File: src/rtl/count_zeros_sequencer.sv
// count_zeros_sequencer: multi-cycle CLZ / CTZ / CPOP engine for a 32-bit operand.
// Scans one CHUNK_W-bit slice per cycle. CLZ and CTZ stop early at the first
// nonzero slice. The result is held until the consumer takes it.
module count_zeros_sequencer #(
  parameter int CHUNK_W = 8
) (
  input  logic        clk,
  input  logic        rst,
  input  logic        req_valid,
  output logic        req_ready,
  input  logic [1:0]  req_op,
  input  logic [31:0] req_operand,
  output logic        resp_valid,
  input  logic        resp_ready,
  output logic [5:0]  resp_result,
  output logic        resp_zero,
  output logic        resp_err,
  output logic        busy
);

  localparam int NUM_CHUNKS = 32 / CHUNK_W;
  localparam int IDX_W      = (NUM_CHUNKS > 1) ? $clog2(NUM_CHUNKS) : 1;

  localparam logic [1:0] S_IDLE = 2'd0;
  localparam logic [1:0] S_SCAN = 2'd1;
  localparam logic [1:0] S_DONE = 2'd2;

  localparam logic [1:0] OP_CLZ  = 2'b00;
  localparam logic [1:0] OP_CTZ  = 2'b01;
  localparam logic [1:0] OP_CPOP = 2'b10;
  localparam logic [1:0] OP_RSVD = 2'b11;

  localparam logic [IDX_W-1:0] LAST_IDX  = IDX_W'(NUM_CHUNKS - 1);
  localparam logic [5:0]       CHUNK_CNT = 6'(CHUNK_W);

  // Leading zeros inside one slice (CHUNK_W when the slice is all zeros).
  function automatic logic [5:0] chunk_lz(input logic [CHUNK_W-1:0] c);
    logic [5:0] n;
    logic       hit;
    n   = 6'd0;
    hit = 1'b0;
    for (int i = CHUNK_W - 1; i >= 0; i--) begin
      if (hit || c[i]) begin
        hit = 1'b1;
      end else begin
        n = n + 6'd1;
      end
    end
    return n;
  endfunction

  // Trailing zeros inside one slice (CHUNK_W when the slice is all zeros).
  function automatic logic [5:0] chunk_tz(input logic [CHUNK_W-1:0] c);
    logic [5:0] n;
    logic       hit;
    n   = 6'd0;
    hit = 1'b0;
    for (int i = 0; i < CHUNK_W; i++) begin
      if (hit || c[i]) begin
        hit = 1'b1;
      end else begin
        n = n + 6'd1;
      end
    end
    return n;
  endfunction

  // Number of set bits inside one slice.
  function automatic logic [5:0] chunk_pop(input logic [CHUNK_W-1:0] c);
    logic [5:0] n;
    n = 6'd0;
    for (int i = 0; i < CHUNK_W; i++) begin
      n = n + {5'd0, c[i]};
    end
    return n;
  endfunction

  logic [1:0]         state_r;
  logic [1:0]         op_r;
  logic [31:0]        operand_r;
  logic [5:0]         count_r;
  logic [IDX_W-1:0]   idx_r;
  logic               resp_valid_r;
  logic [5:0]         resp_result_r;
  logic               resp_zero_r;
  logic               resp_err_r;
  logic               busy_r;

  logic [IDX_W-1:0]   chunk_pos_s;
  logic [31:0]        shamt_s;
  logic [CHUNK_W-1:0] chunk_s;
  logic               chunk_zero_s;
  logic               last_s;
  logic [5:0]         inc_s;
  logic               stop_s;
  logic [5:0]         next_count_s;

  assign req_ready   = (state_r == S_IDLE) && !rst;
  assign resp_valid  = resp_valid_r;
  assign resp_result = resp_result_r;
  assign resp_zero   = resp_zero_r;
  assign resp_err    = resp_err_r;
  assign busy        = busy_r;

  // Select the current slice and work out its count contribution and whether the scan ends.
  always_comb begin
    chunk_pos_s  = (op_r == OP_CLZ) ? (LAST_IDX - idx_r) : idx_r;
    shamt_s      = 32'(chunk_pos_s) * 32'(CHUNK_W);
    chunk_s      = CHUNK_W'(operand_r >> shamt_s);
    chunk_zero_s = (chunk_s == {CHUNK_W{1'b0}});
    last_s       = (idx_r == LAST_IDX);
    inc_s        = 6'd0;
    stop_s       = 1'b1;
    case (op_r)
      OP_CLZ: begin
        if (chunk_zero_s) begin
          inc_s  = CHUNK_CNT;
          stop_s = last_s;
        end else begin
          inc_s  = chunk_lz(chunk_s);
          stop_s = 1'b1;
        end
      end
      OP_CTZ: begin
        if (chunk_zero_s) begin
          inc_s  = CHUNK_CNT;
          stop_s = last_s;
        end else begin
          inc_s  = chunk_tz(chunk_s);
          stop_s = 1'b1;
        end
      end
      OP_CPOP: begin
        inc_s  = chunk_pop(chunk_s);
        stop_s = last_s;
      end
      default: begin
        inc_s  = 6'd0;
        stop_s = 1'b1;
      end
    endcase
    next_count_s = count_r + inc_s;
  end

  // Control FSM plus operand, count and response registers.
  always_ff @(posedge clk or posedge rst) begin
    if (rst) begin
      state_r       <= S_IDLE;
      op_r          <= 2'b00;
      operand_r     <= 32'd0;
      count_r       <= 6'd0;
      idx_r         <= {IDX_W{1'b0}};
      resp_valid_r  <= 1'b0;
      resp_result_r <= 6'd0;
      resp_zero_r   <= 1'b0;
      resp_err_r    <= 1'b0;
      busy_r        <= 1'b0;
    end else begin
      case (state_r)
        S_IDLE: begin
          if (req_valid) begin
            operand_r   <= req_operand;
            op_r        <= req_op;
            count_r     <= 6'd0;
            idx_r       <= {IDX_W{1'b0}};
            resp_zero_r <= (req_operand == 32'd0);
            busy_r      <= 1'b1;
            if (req_op == OP_RSVD) begin
              // Reserved op skips the scan and reports an error straight away.
              state_r       <= S_DONE;
              resp_result_r <= 6'd0;
              resp_err_r    <= 1'b1;
              resp_valid_r  <= 1'b1;
            end else begin
              state_r    <= S_SCAN;
              resp_err_r <= 1'b0;
            end
          end else begin
            state_r <= S_IDLE;
          end
        end
        S_SCAN: begin
          count_r <= next_count_s;
          if (stop_s) begin
            state_r       <= S_DONE;
            resp_result_r <= next_count_s;
            resp_valid_r  <= 1'b1;
          end else begin
            idx_r <= idx_r + IDX_W'(1);
          end
        end
        S_DONE: begin
          if (resp_ready) begin
            state_r      <= S_IDLE;
            resp_valid_r <= 1'b0;
            busy_r       <= 1'b0;
          end else begin
            state_r <= S_DONE;
          end
        end
        default: begin
          state_r      <= S_IDLE;
          resp_valid_r <= 1'b0;
          busy_r       <= 1'b0;
        end
      endcase
    end
  end

endmodule

File: config.mk
export PLATFORM = asap7
export DESIGN_NAME = count_zeros_sequencer
export DESIGN_NICKNAME = d
export VERILOG_FILES = /design/src/rtl/count_zeros_sequencer.sv
export SDC_FILE = /design/constraint.sdc
export NUM_CORES = 1
export LEC_CHECK = 0
export BUFFER_PORTS_ARGS = -buffer_cell BUFx2_ASAP7_75t_R
export CAP_MARGIN = 20
export CORE_ASPECT_RATIO = 0.8
export CORE_MARGIN = 1.2
export CORE_UTILIZATION = 44
export CORNER = TC
export CTS_BUF_LIST = BUFx8_ASAP7_75t_R
export DETAILED_ROUTE_END_ITERATION = 10
export PLACE_DENSITY = 0.71
export SKIP_LAST_GASP = 1
export SLEW_MARGIN = 20
export SYNTH_ARGS = -nofsm -noshare
export SYNTH_HDL_FRONTEND = slang
export SYNTH_SLANG_ARGS = --single-unit
File: constraint.sdc
# times in ps, capacitances in fF
create_clock -name clk -period 1260 [get_ports clk]
set_clock_uncertainty 15 [all_clocks]
set_input_delay 378 -clock clk [delete_from_list [all_inputs] [get_ports clk]]
set_output_delay 378 -clock clk [all_outputs]
set_load 3 [all_outputs]
-- Word-level counts from Yosys, hierarchy flattened
Index checks and enable logic that the tools add are counted.
- input bits: 38
- output and inout port bits: 11
- register bits: 54
- shifts and indexed selects: 1
- reduce and logical (&&, ||, !) cells: 28
- equality and inequality tests: 11
- $add $sub $neg: 24
- bitwise gates (word level): 1
- mux-type cells: 114
- operators by type and width (kind ; number):
    $mux W6 ; 48
    $add A6 B1 Y6 const B ; 14
    $mux W1 ; 51
    $logic_not A32 Y1 ; 1
    $shr A32 B5 Y8 ; 1
    $pmux W6 S2 ; 2
    $pmux W6 S3 ; 1
    $logic_or A1 B1 Y1 ; 14
    $mux W2 ; 7
    $add A6 B1 Y6 ; 2
    $eq A2 B2 Y1 const B ; 4
    $logic_not A8 Y1 ; 1
    $ne A2 B2 Y1 const B ; 4
    $reduce_and A4 Y1 ; 2
    $add A5 B1 Y6 ; 1
    $add A6 B6 Y6 ; 1
    $pmux W1 S3 ; 2
    $pmux W2 S3 ; 1
    $reduce_and A3 Y1 ; 2
    $add A4 B1 Y5 ; 1
    $add A3 B1 Y4 ; 1
    $eq A2 B1 Y1 const B ; 2
    $logic_not A2 Y1 ; 2
    $pmux W2 S2 ; 1
    other kinds (12) ; 13

-- Logic depth before layout (Yosys ltp)
Gate-level depths: netlist of run 1.
- word-level depth: 37
- gate-level depth with buffers: 22
- depth with buffers taken out: 20

-- Least setup slack after synthesis of run 1
Ideal clock, no wire load.
- path kind: input-to-output
- start: input port rst
- end: output port req_ready
- slack: 472.1 ps
- required time: 867.0 ps
- path buffers: 0
- stages on the path: 1
- data arrival time: 394.9 ps
- cells stage by stage: NOR2x1
- word-level cells in the longest chain between the ends: 2
- ends and longest elaborated chain (what ; line ; source):
    from (decl) ; 8 ; input logic rst,
    $logic_not A1 Y1 (no line) ; -- ;
    $logic_and A1 B1 Y1 ; 98 ; assign req_ready = (state_r == S_IDLE) && !rst;
    to (decl) ; 10 ; output logic req_ready,
No other way between the ends.

-- Final worst setup path of run 1
- start: register idx_r[0]
- end: register resp_result_r[4], in the netlist resp_result[4]
- word-level cells in the longest chain between the ends: 37
- elaborated cells on any way between the ends: 136
- those cells by class: add/sub: 23; eq/ne: 2; shift: 1; mux: 94; reduce/logical: 16
- ends and longest elaborated chain (what ; line ; source):
    from (decl) ; 82 ; logic [IDX_W-1:0] idx_r;
    from (signal assigned) ; 152 ; idx_r <= {IDX_W{1'b0}};
    from (signal assigned) ; 165 ; idx_r <= {IDX_W{1'b0}};
    from (signal assigned) ; 189 ; idx_r <= idx_r + IDX_W'(1);
    $sub A2 B2 Y2 ; 107 ; chunk_pos_s = (op_r == OP_CLZ) ? (LAST_IDX - idx_r) : idx_r;
    $mux W2 ; 107 ;
    $shr A32 B5 Y8 ; 109 ; chunk_s = CHUNK_W'(operand_r >> shamt_s);
    $mux W1, on equally long branches ; 59, 43 ;
    $mux W6 (tied with other cells) ; 125 ; if (chunk_zero_s) begin
    $mux W6 / $mux W1 (equally long branches) ; 114 ; case (op_r)
    $add A6 B1 Y6 (tied with other cells) ; 62 ; n = n + 6'd1;
    $mux W6 (tied with other cells) ; 59 ; if (hit || c[i]) begin
    [... 21 more ...] ; -- ;
    $mux W6 / $mux W1 (equally long branches) ; 114 ;
    $add A6 B1 Y6 (tied with other cells) ; 62 ;
    $mux W6, on equally long branches ; 59, 43 ;
    $mux W6, on equally long branches ; 125, 116 ;
    $pmux W6 S3 ; 114 ;
    $add A6 B6 Y6 ; 142 ; next_count_s = count_r + inc_s;
    $mux W6 ; 184 ; if (stop_s) begin
    $pmux W6 S2 ; 159 ; case (state_r)
    to (signal assigned) ; 186 ; resp_result_r <= next_count_s;
    to (decl) ; 84 ; logic [5:0] resp_result_r;
Several ways; a longest one is shown, not always the timed one. The select of a mux whose other input is x is not followed.
A chain may end at the register's enable or synchronous reset.

==> impl_metrics.toml, run 1 <==
[critical_path]
reg2reg_to = "resp_result[4]"
crit_family = "adder cells"
cp-end-kind = "flip-flop"
crit_top_cell = "FAx1"
critical-path-slowest-cell = "DFFASRHQNx1"
critPathMaxStageDelay_ps = 122
reg2reg_from = "idx_r[0]"
path_buf_inv = 3
reg2reg_slack_ps = 348
crit_fanout = 23
crit_arrival_ps = 931
critPathLaunch = "idx_r[0]"
worstPathCellList = "INVx2 > OR3x1 > AO21x1 > NAND3x1 > FAx1 > FAx1 > INVx1 > FAx1 > INVx1 > AO31x2 > AND3x1 > AO221x1 > AO32x1 > NAND2x1 > FAx1 > AO221x1 > AOI21x1 > XNOR2x2 > AO22x1"
ff2ff_path_depth = 19
crit_required_ps = 1279
criticalPathCategory = "flip-flop to flip-flop"
start_kind = "flip-flop"

[sta]
hold_viol_final = 0
max_freq_mhz = 1100
fin_crit_sh_pct = 72.3
holdWs_ps = 41.7
final.setup.tns_ps = 0
setup-violations-final = 0
rsz0062_at_grt = "no"
fin_crit_ps = 912
slew_viol_final = 0
tightest_slew_ps = 182
relSlewSlack_pct = 43.0

[clocking]
clk_path_buf_depth = 2
cts_made_buffers = 5
root_buffer = "BUFx8"
cts_tree = "built"
htree_levels = 2
postCtsSetupRepairBufs = 0
clk_latency_ps = 51
ctsResizeCount = 0
cts_hold_buf = 0
cts.sinks = 54
cts.clk_slew.worst_paths_ps = 21

[drt]
first_iter_violations = 122
vias_per_cell = 7.33
firstDrtPassIters = 4
drc_errors = 0
wl_m2_um = 457
ant_nets = 0
wl_per_cell_um = 1.99
routed_wl_um = 1100
via_count = 4034
dr_wl_m4_um = 112
dr_wl_m3_um = 488

[logic_synthesis]
synthDistinctLibCells = 41
synthCells = 387
synthTopCellsByArea = "DFFASRHQNx1 (39%), OA21x2 (7.9%), NAND2x1 (6.6%)"
syn_area_per_cell_um2 = 0.136
ys_seq_area_share_pct = 38.8
async_flop_share_pct = 100
yosys.area.top_type_share_pct = 38.8
yosys_most_used_dff = "DFFASRHQNx1"
ys_ff_latch = 54
yosys.area.top_type = "DFFASRHQNx1"
yosysWarnings = 1
synth.cell_area_um2 = 52.7

[floorplanning]
fp.dieH_um = 12.2
dieArea_um2 = 178
start_util_pct = 45.9
rows = 35
die_width_um = 14.6
io_pins = 49
core_um2 = 115

[power]
vdd_ir_drop_max_v = 0.00170
p_per_area_mw_per_mm2 = 6300
power.leakage_nw = 42.5

[placement]
hpwl_um = 856
place.gp.congestion = 0.594
io_buffers = 48

[cells_and_area]
antenna_cells = 0
nets = 523
drive_above_1_share_pct = 33.8
area_growth_pct = 15.4

[grt]
grt_pass1_vias = 3690
grt_max_degree = 58
grt_use_total_pct = 7.61
grt-ovfl-total = 0
grt_first_pass_wirelength_um = 1790

[run]
maxCapViolations = 0

[hold_path]
hold_path_end = "resp_zero"
hold_class = "flip-flop to flip-flop"
worstHoldStart = "resp_zero"
holdPathStages = 1

[run_status]
status = "complete, no violations"
routing by layer:
| metal | up-vias | part of all wire [%] | GRT usage [%] |
|---|---|---|---|
| M1 | 1477 | - | - |
| M4 | 43 | 10 | 2.09 |
| M5 | 0 | 3.3 | 1.99 |
| M6 | 0 | 0 | 0 |
| M2 | 2241 | 42 | 20.0 |
| M3 | 273 | 45 | 13.4 |
| M7 | - | 0 | 0 |
kinds of logic (layout without fill, tap and decap cells):
kind of cell | Yosys count | after routing | synth area share (%)
buffers and inverters | 61 | 101 | 6.45
other | 1 | 54 | 0.0830
DFF | 54 | 54 | 38.8
xor gates and xnor gates | 6 | 6 | 1.83
adders and majority gates | 5 | 5 | 1.94
and+or+nand+nor | 135 | 135 | 23.9
AOI/OAI and AO/OA | 125 | 125 | 27.0
synthesized netlist by cell type (all sizes together), types with 3 or more instances:
cell type  count
DFFASRHQN     54
INV           43
OA21          41
NAND2         40
AO21          38
AND2          32
AND3          18
BUF           18
OR3           13
OR5            7
AO221          6
AO22           6
AO32           6
AOI22          6
NOR2           6
OR4            6
XNOR2          6
AOI21          5
FA             5
OR2            5
NAND3          4
AO31           3
AO33           3
OA211          3
placed cells by master (no fill, tap or decap), drive strengths merged, types with 3 or more instances in the layout:
| cell type | instances |
|---|---|
| BUF | 56 |
| AO33 | 3 |
| XNOR2 | 6 |
| DFFASRHQN | 54 |
| OR4 | 6 |
| NAND3 | 4 |
| OA211 | 3 |
| NAND2 | 40 |
| AOI21 | 5 |
| OR5 | 7 |
| AO31 | 3 |
| AO32 | 6 |
| OR2 | 5 |
| NOR2 | 6 |
| TIEHI | 54 |
| AND3 | 18 |
| FA | 5 |
| OA21 | 41 |
| AO221 | 6 |
| AND2 | 32 |
| AO21 | 38 |
| OR3 | 13 |
| AO22 | 6 |
| INV | 45 |
| AOI22 | 6 |
worst max-delay path by stage:
stage | endpoint | slack, ps | depth (start not counted)
2_1_floorplan | req_ready | 472 | 1
3_3_place_gp | count_r[5] | 389 | 18
3_5_place_dp | count_r[5] | 361 | 18
4_1_cts | count_r[5] | 357 | 18
5_1_grt | resp_result[4] | 311 | 19
6_report | resp_result[4] | 348 | 19
area by class of cell:
cell class                 instances  area, µm²
multi-input combinational        271       28.8
timing repair buffer              51       4.17
inverter                          43       1.94
fill                             569       54.0
tap                               70       2.04
sequential                        54       20.5
clock buffer                       5      0.875
clock inverter                     2      0.175
tie                               54       2.36
state kept, by name (all words and copies together) (netlist names):
register and flops:
state_r 2, operand_r 32, idx_r 2, op_r 2
busy 1, resp_err 1, resp_valid 1, count_r 6
resp_zero 1, resp_result 6
power breakdown:
part	internal, mW	switching [mW]	leakage (nW)
combinational	0.124	0.127	31.6
sequential	0.0787	0.0210	9.46
clock	0.0144	0.0174	1.40
through the flow:
| stage | utilization, % | instances | instance area, µm² | power (mW) | setup WS [ps] |
|---|---|---|---|---|---|
| floorplan | - | 440 | 55.0 | 0.325 | 472 |
| global placement | 51.6 | 541 | 59.2 | 0.347 | 389 |
| detailed placement | 51.6 | 541 | 59.2 | 0.350 | 361 |
| CTS | 52.5 | 548 | 60.2 | 0.381 | 357 |
| global route | 53.0 | 550 | 60.8 | 0.398 | 311 |
| finish | 53.0 | 550 | 60.8 | 0.383 | 348 |
(Power assumes the default switching activity.)
==> run 2: changes to the inputs <==
==> constraint.sdc (replaced) <==
# times in ps, capacitances in fF
create_clock -name clk -period 912 [get_ports clk]
set_clock_uncertainty 15 [all_clocks]
set_input_delay 273.6 -clock clk [delete_from_list [all_inputs] [get_ports clk]]
set_output_delay 273.6 -clock clk [all_outputs]
set_load 3 [all_outputs]
==> run 2 against run 1 <==
  * Flip-flop and latch count unchanged
  * Utilization up 0.076 points
  * Sequential power up 36%
  * Via count down 0.77%
  * Die area unchanged
  * Count of clock-buffer cells in the layout unchanged
  * Register-to-register slack worse by 280 ps
==> impl_metrics.toml, run 2 (same netlist as run 1, synthesis figures left out) <==
[clocking]
root_buffer = "BUFx8"
postCtsSetupRepairBufs = 0
clk_latency_ps = 51
clk_path_buf_depth = 2
ctsResizeCount = 0
cts_made_buffers = 5
cts_tree = "built"
htree_levels = 2
cts.sinks = 54
cts.clk_slew.worst_paths_ps = 19
cts_hold_buf = 0

[critical_path]
crit_top_cell = "FAx1"
path_buf_inv = 3
crit_required_ps = 931
cp-end-kind = "flip-flop"
critical-path-slowest-cell = "DFFASRHQNx1"
critPathLaunch = "idx_r[0]"
critPathMaxStageDelay_ps = 83
crit_arrival_ps = 863
reg2reg_from = "idx_r[0]"
crit_family = "adder cells"
criticalPathCategory = "flip-flop to flip-flop"
crit_fanout = 19
worstPathCellList = "INVx2 > OR3x1 > AO21x1 > NAND3x1 > FAx1 > FAx1 > INVx1 > FAx1 > INVx1 > AO31x2 > AND3x1 > AO221x1 > AO32x1 > NAND2x1 > FAx1 > AO221x1 > AOI21x1 > XNOR2x2 > AO22x1"
start_kind = "flip-flop"

[floorplanning]
start_util_pct = 45.9
rows = 35
fp.dieH_um = 12.2
io_pins = 49
core_um2 = 115
die_width_um = 14.6
dieArea_um2 = 178

[cells_and_area]
area_growth_pct = 15.6
drive_above_1_share_pct = 33.9
final_core_util_pct = 53.1
antenna_cells = 0
fin_cells = 551
final_cell_mix = "DFFASRHQNx1 (54), TIEHIx1 (54), BUFx2 (48)"
nets = 524
regMostFlops = "operand_r"
largest_reg_flops = 32
fillers = 605

[power]
combPwrFrac_pct = 65.9
vdd_ir_drop_max_v = 0.00269
power.leakage_nw = 42.6
switchingPower_mw = 0.227
clkPwrFrac_pct = 8.3
intPower_mw = 0.301
p_seq_share_pct = 25.8
p_per_area_mw_per_mm2 = 8670
swShare_pct = 43.0

[drt]
firstDrtPassIters = 3
vias_per_cell = 7.26
wl_per_cell_um = 1.99
first_iter_violations = 128
drc_errors = 0
ant_nets = 0
via_count = 4003
routed_wl_um = 1100

[run_status]
status = "complete, no violations"

[run]
maxCapViolations = 0

[sta]
setup-violations-final = 0
fin_crit_ps = 844
tightest_slew_ps = 191
rsz0062_at_grt = "no"
max_freq_mhz = 1180
relSlewSlack_pct = 40.4
slew_viol_final = 0
hold_viol_final = 0
fin_crit_sh_pct = 92.6
final.setup.tns_ps = 0

[grt]
grt-ovfl-total = 0
grt_first_pass_wirelength_um = 1750
grt_max_degree = 57
grt_use_total_pct = 7.51
grt_pass1_vias = 3623

[placement]
hpwl_um = 848
place.gp.congestion = 0.575
io_buffers = 48
dp_cells = 542

[hold_path]
worstHoldStart = "resp_zero"
hold_class = "flip-flop to flip-flop"
[run 2: cell types whose count changed in the layout (fill, tap and decap cells not counted)]
cell   delta
BUFx3     +1
[run 2: final cells by class]
cell class / count / area (µm²) / area share (%)
tie cells: 54 / 2.36 / 3.88
repair buffers: 52 / 4.26 / 6.99
multi-input cells: 271 / 28.8 / 47.3
flip-flops and latches: 54 / 20.5 / 33.6
inverters: 43 / 1.94 / 3.18
clock inverters: 2 / 0.175 / 0.287
clock buffers: 5 / 0.875 / 1.44
well taps: 70 / 2.04 / 3.35
[run 2: worst register-to-register path, stage delays in order, from the launching register on]
cell and delay (ps):
DFFASRHQNx1 83, INVx2 44, OR3x1 61, AO21x1 36
NAND3x1 32, FAx1 79, FAx1 81, INVx1 19
FAx1 67, INVx1 27, AO31x2 30, AND3x1 28
AO221x1 21, AO32x1 36, NAND2x1 16, FAx1 34
AO221x1 44, AOI21x1 21, XNOR2x2 33, AO22x1 22
[run 2: per-stage QoR]
stage | instance area, µm² | hold WS (ps) | total power [mW] | setup slack (ps)
floorplan | 55.0 | 39.8 | 0.449 | 146
global placement | 59.3 | 41.8 | 0.477 | 102
detailed placement | 59.3 | 42.4 | 0.482 | 75.9
CTS | 60.3 | 42.0 | 0.526 | 74.8
global route | 60.9 | 43.3 | 0.548 | 33.0
finish | 60.9 | 41.6 | 0.528 | 67.9
[run 2: final timing paths]
path                             endpoint  slack, ps  cells past startpoint
max                        resp_result[4]         68                     19
min                             resp_zero         42                      1
max reg2reg                resp_result[4]         68                     19
min reg2reg                     resp_zero         42                      1
max in group asynchronous    operand_r[4]        596                      3
min in group asynchronous   operand_r[22]        219                      2
[run 2: power groups by stage]
stage          Sequential [mW]  Combinational [mW]  Clock, mW
3_5_place_dp             0.138               0.344          0
5_1_grt                  0.138               0.364     0.0464
2_1_floorplan            0.132               0.317          0
3_3_place_gp             0.138               0.339          0
6_report                 0.136               0.348     0.0438
4_1_cts                  0.136               0.345     0.0444
[run 2: metal layers]
metal	vias up	global-route usage, %	routed length [µm]
M4	33	2.16	121
M1	1479	-	-
M2	2222	19.3	453
M7	-	0	0
M3	267	13.5	486
M5	2	2.01	35
M6	0	0	0
==> run 3: changes to the inputs <==
--- a/config.mk
+++ b/config.mk
@@ -5,6 +5,7 @@
 export SDC_FILE = /design/constraint.sdc
 export NUM_CORES = 1
 export LEC_CHECK = 0
+export ABC_AREA = 1
 export BUFFER_PORTS_ARGS = -buffer_cell BUFx2_ASAP7_75t_R
 export CAP_MARGIN = 20
 export CORE_ASPECT_RATIO = 0.8
@@ -13,7 +14,7 @@
 export CORNER = TC
 export CTS_BUF_LIST = BUFx8_ASAP7_75t_R
 export DETAILED_ROUTE_END_ITERATION = 10
-export PLACE_DENSITY = 0.71
+export PLACE_DENSITY = 0.7
 export SKIP_LAST_GASP = 1
 export SLEW_MARGIN = 20
 export SYNTH_ARGS = -nofsm -noshare
==> run 3 against run 2 <==
  * Final cell count grew 12%
  * Non-clock buffer count grew 4
  * First-iteration DRC count is the same
  * Maximum frequency shrank 2.0%
  * Die area grew 9.3%
  * Via count grew 4.7%
  * Worst setup slack lost 17 ps
  * Worst hold slack lost 0.95 ps
==> impl_metrics.toml, run 3 <==
[run_status]
status = "complete, no violations"

[clocking]
cts_hold_buf = 0
cts_tree = "built"
cts.clk_slew.worst_paths_ps = 21
postCtsSetupRepairBufs = 0
ctsResizeCount = 0
cts.sinks = 54
cts_made_buffers = 5
root_buffer = "BUFx8"
clk_path_buf_depth = 2
clk_latency_ps = 52
htree_levels = 2

[cells_and_area]
final_cell_mix = "INVx1 (62), NOR2x1 (59), AOI21x1 (59)"
mostFrequentLayoutCell = "INVx1"
largest_reg_flops = 32
antenna_cells = 0
drive_above_1_share_pct = 18.5
multi_input_area_um2 = 32.8
area_growth_pct = 14.2
fillers = 675
register_area_um2 = 20.5
regMostFlops = "operand_r"
nets = 587

[logic_synthesis]
yosysMostFrequentCell = "INVx1"
synthTopCellsByArea = "DFFASRHQNx1 (35%), AOI21x1 (12%), OAI21x1 (11%)"
yosysWarnings = 1
yosys.area.top_type_share_pct = 34.9
ys_ff_latch = 54
ys_seq_area_share_pct = 34.9
async_flop_share_pct = 100
yosys.area.top_type = "DFFASRHQNx1"
synthTopCellsByCount = "INVx1 (63), AOI21x1 (59), NOR2x1 (59)"
synthCells = 445
yosys_most_used_dff = "DFFASRHQNx1"
synthDistinctLibCells = 35
synth.cell_area_um2 = 58.7
syn_area_per_cell_um2 = 0.132

[floorplanning]
dieArea_um2 = 195
io_pins = 49
core_um2 = 128
rows = 37
start_util_pct = 45.7
fp.dieH_um = 12.7
die_width_um = 15.3

[critical_path]
crit_arrival_ps = 893
cp-end-kind = "flip-flop"
start_kind = "flip-flop"
crit_fanout = 16
criticalPathCategory = "flip-flop to flip-flop"
crit_required_ps = 944

[sta]
rsz0062_at_grt = "no"
fin_crit_ps = 861
hold_viol_final = 0
max_freq_mhz = 1160
relSlewSlack_pct = 23.7
fin_crit_sh_pct = 94.4
setup-violations-final = 0
final.setup.tns_ps = 0
tightest_slew_ps = 244
slew_viol_final = 0

[drt]
via_count = 4192
wl_per_cell_um = 1.84
routed_wl_um = 1140
vias_per_cell = 6.77
first_iter_violations = 128
ant_nets = 0
drc_errors = 0
firstDrtPassIters = 4

[grt]
grt_first_pass_wirelength_um = 1870
grt_pass1_vias = 3841
grt_max_degree = 71
grt-ovfl-total = 0
grt_use_total_pct = 7.39

[run]
maxCapViolations = 0

[placement]
hpwl_um = 918
io_buffers = 48
place.gp.congestion = 0.588

[hold_path]
hold_class = "flip-flop to flip-flop"
run 3: final cells by class:
cell class                 instances  share of cell area (%)
clock buffer                       5                    1.30
clock inverter                     3                   0.761
inverter                          71                    4.94
multi-input combinational        302                    48.9
sequential                        54                    30.5
tap                               74                    3.22
tie                               54                    3.52
timing repair buffer              56                    6.83
run 3: cells by family (layout without fill, tap and decap cells):
| logic type | count (synthesis) | in the layout | share of synthesized area, % |
|---|---|---|---|
| AND/OR/NAND/NOR | 127 | 127 | 22.5 |
| other | 1 | 54 | 0.0745 |
| adder cells (fa/ha/maj) | 5 | 5 | 1.74 |
| AO/OA/AOI/OAI | 168 | 168 | 31.1 |
| XOR/XNOR | 2 | 2 | 0.571 |
| flip-flops | 54 | 54 | 34.9 |
| buffers and inverters | 88 | 135 | 9.22 |
run 3: final timing paths:
kind,start,end,slack (ps),cells past startpoint
max in group asynchronous,rst,operand_r[25],562,4
hold / removal,resp_zero,resp_zero,41,1
setup / recovery,op_r[0],count_r[4],51,24
hold reg to reg,resp_zero,resp_zero,41,1
setup reg to reg,op_r[0],count_r[4],51,24
min in group asynchronous,rst,busy,217,2
run 3: stage by stage:
| step | setup WS [ps] | hold WS (ps) | util [%] | area, µm² | cells |
|---|---|---|---|---|---|
| after global placement | 76.3 | 41.5 | 50.7 | 65.1 | 609 |
| final | 51.1 | 40.7 | 52.2 | 67.0 | 619 |
| after detailed placement | 50.6 | 41.7 | 50.7 | 65.1 | 609 |
| after CTS | 50.9 | 41.1 | 51.8 | 66.5 | 617 |
| after floorplan | 122 | 39.8 | - | 61.0 | 498 |
| after global routing | 1.84 | 43.3 | 52.2 | 67.0 | 619 |
run 3: layer usage:
layer  share of wire [%]  wire, µm  vias up  global-route usage (%)
M1                     -         -     1600                       -
M7                     0         0        -                       0
M2                    40       461     2312                    18.7
M3                    46       527      246                    13.5
M5                   3.2        36        0                    2.00
M6                     0         0        0                       0
M4                    10       114       34                    2.21
run 3: critical path, stage by stage, from the launching register on:
cell and delay, ps:
DFFASRHQNx1 101, AOI21x1 64, INVx5 37, AOI21x1 25
INVx1 15, AOI21x1 19, NOR2x2 22, FAx1 69
FAx1 79, INVx1 19, FAx1 30, FAx1 77
INVx1 31, NOR2x1 24, NOR2x1 15, NAND2x1 12
OAI21x1 12, NOR2x2 19, FAx1 42, INVx1 21
AOI21x1 17, OAI21x1 18, XOR2x1 29, NAND2x1 22
OAI21x1 15
Power of run 3 is not shown: default switching activity piles up to over one toggle a cycle in this logic, so the estimate is an artifact.
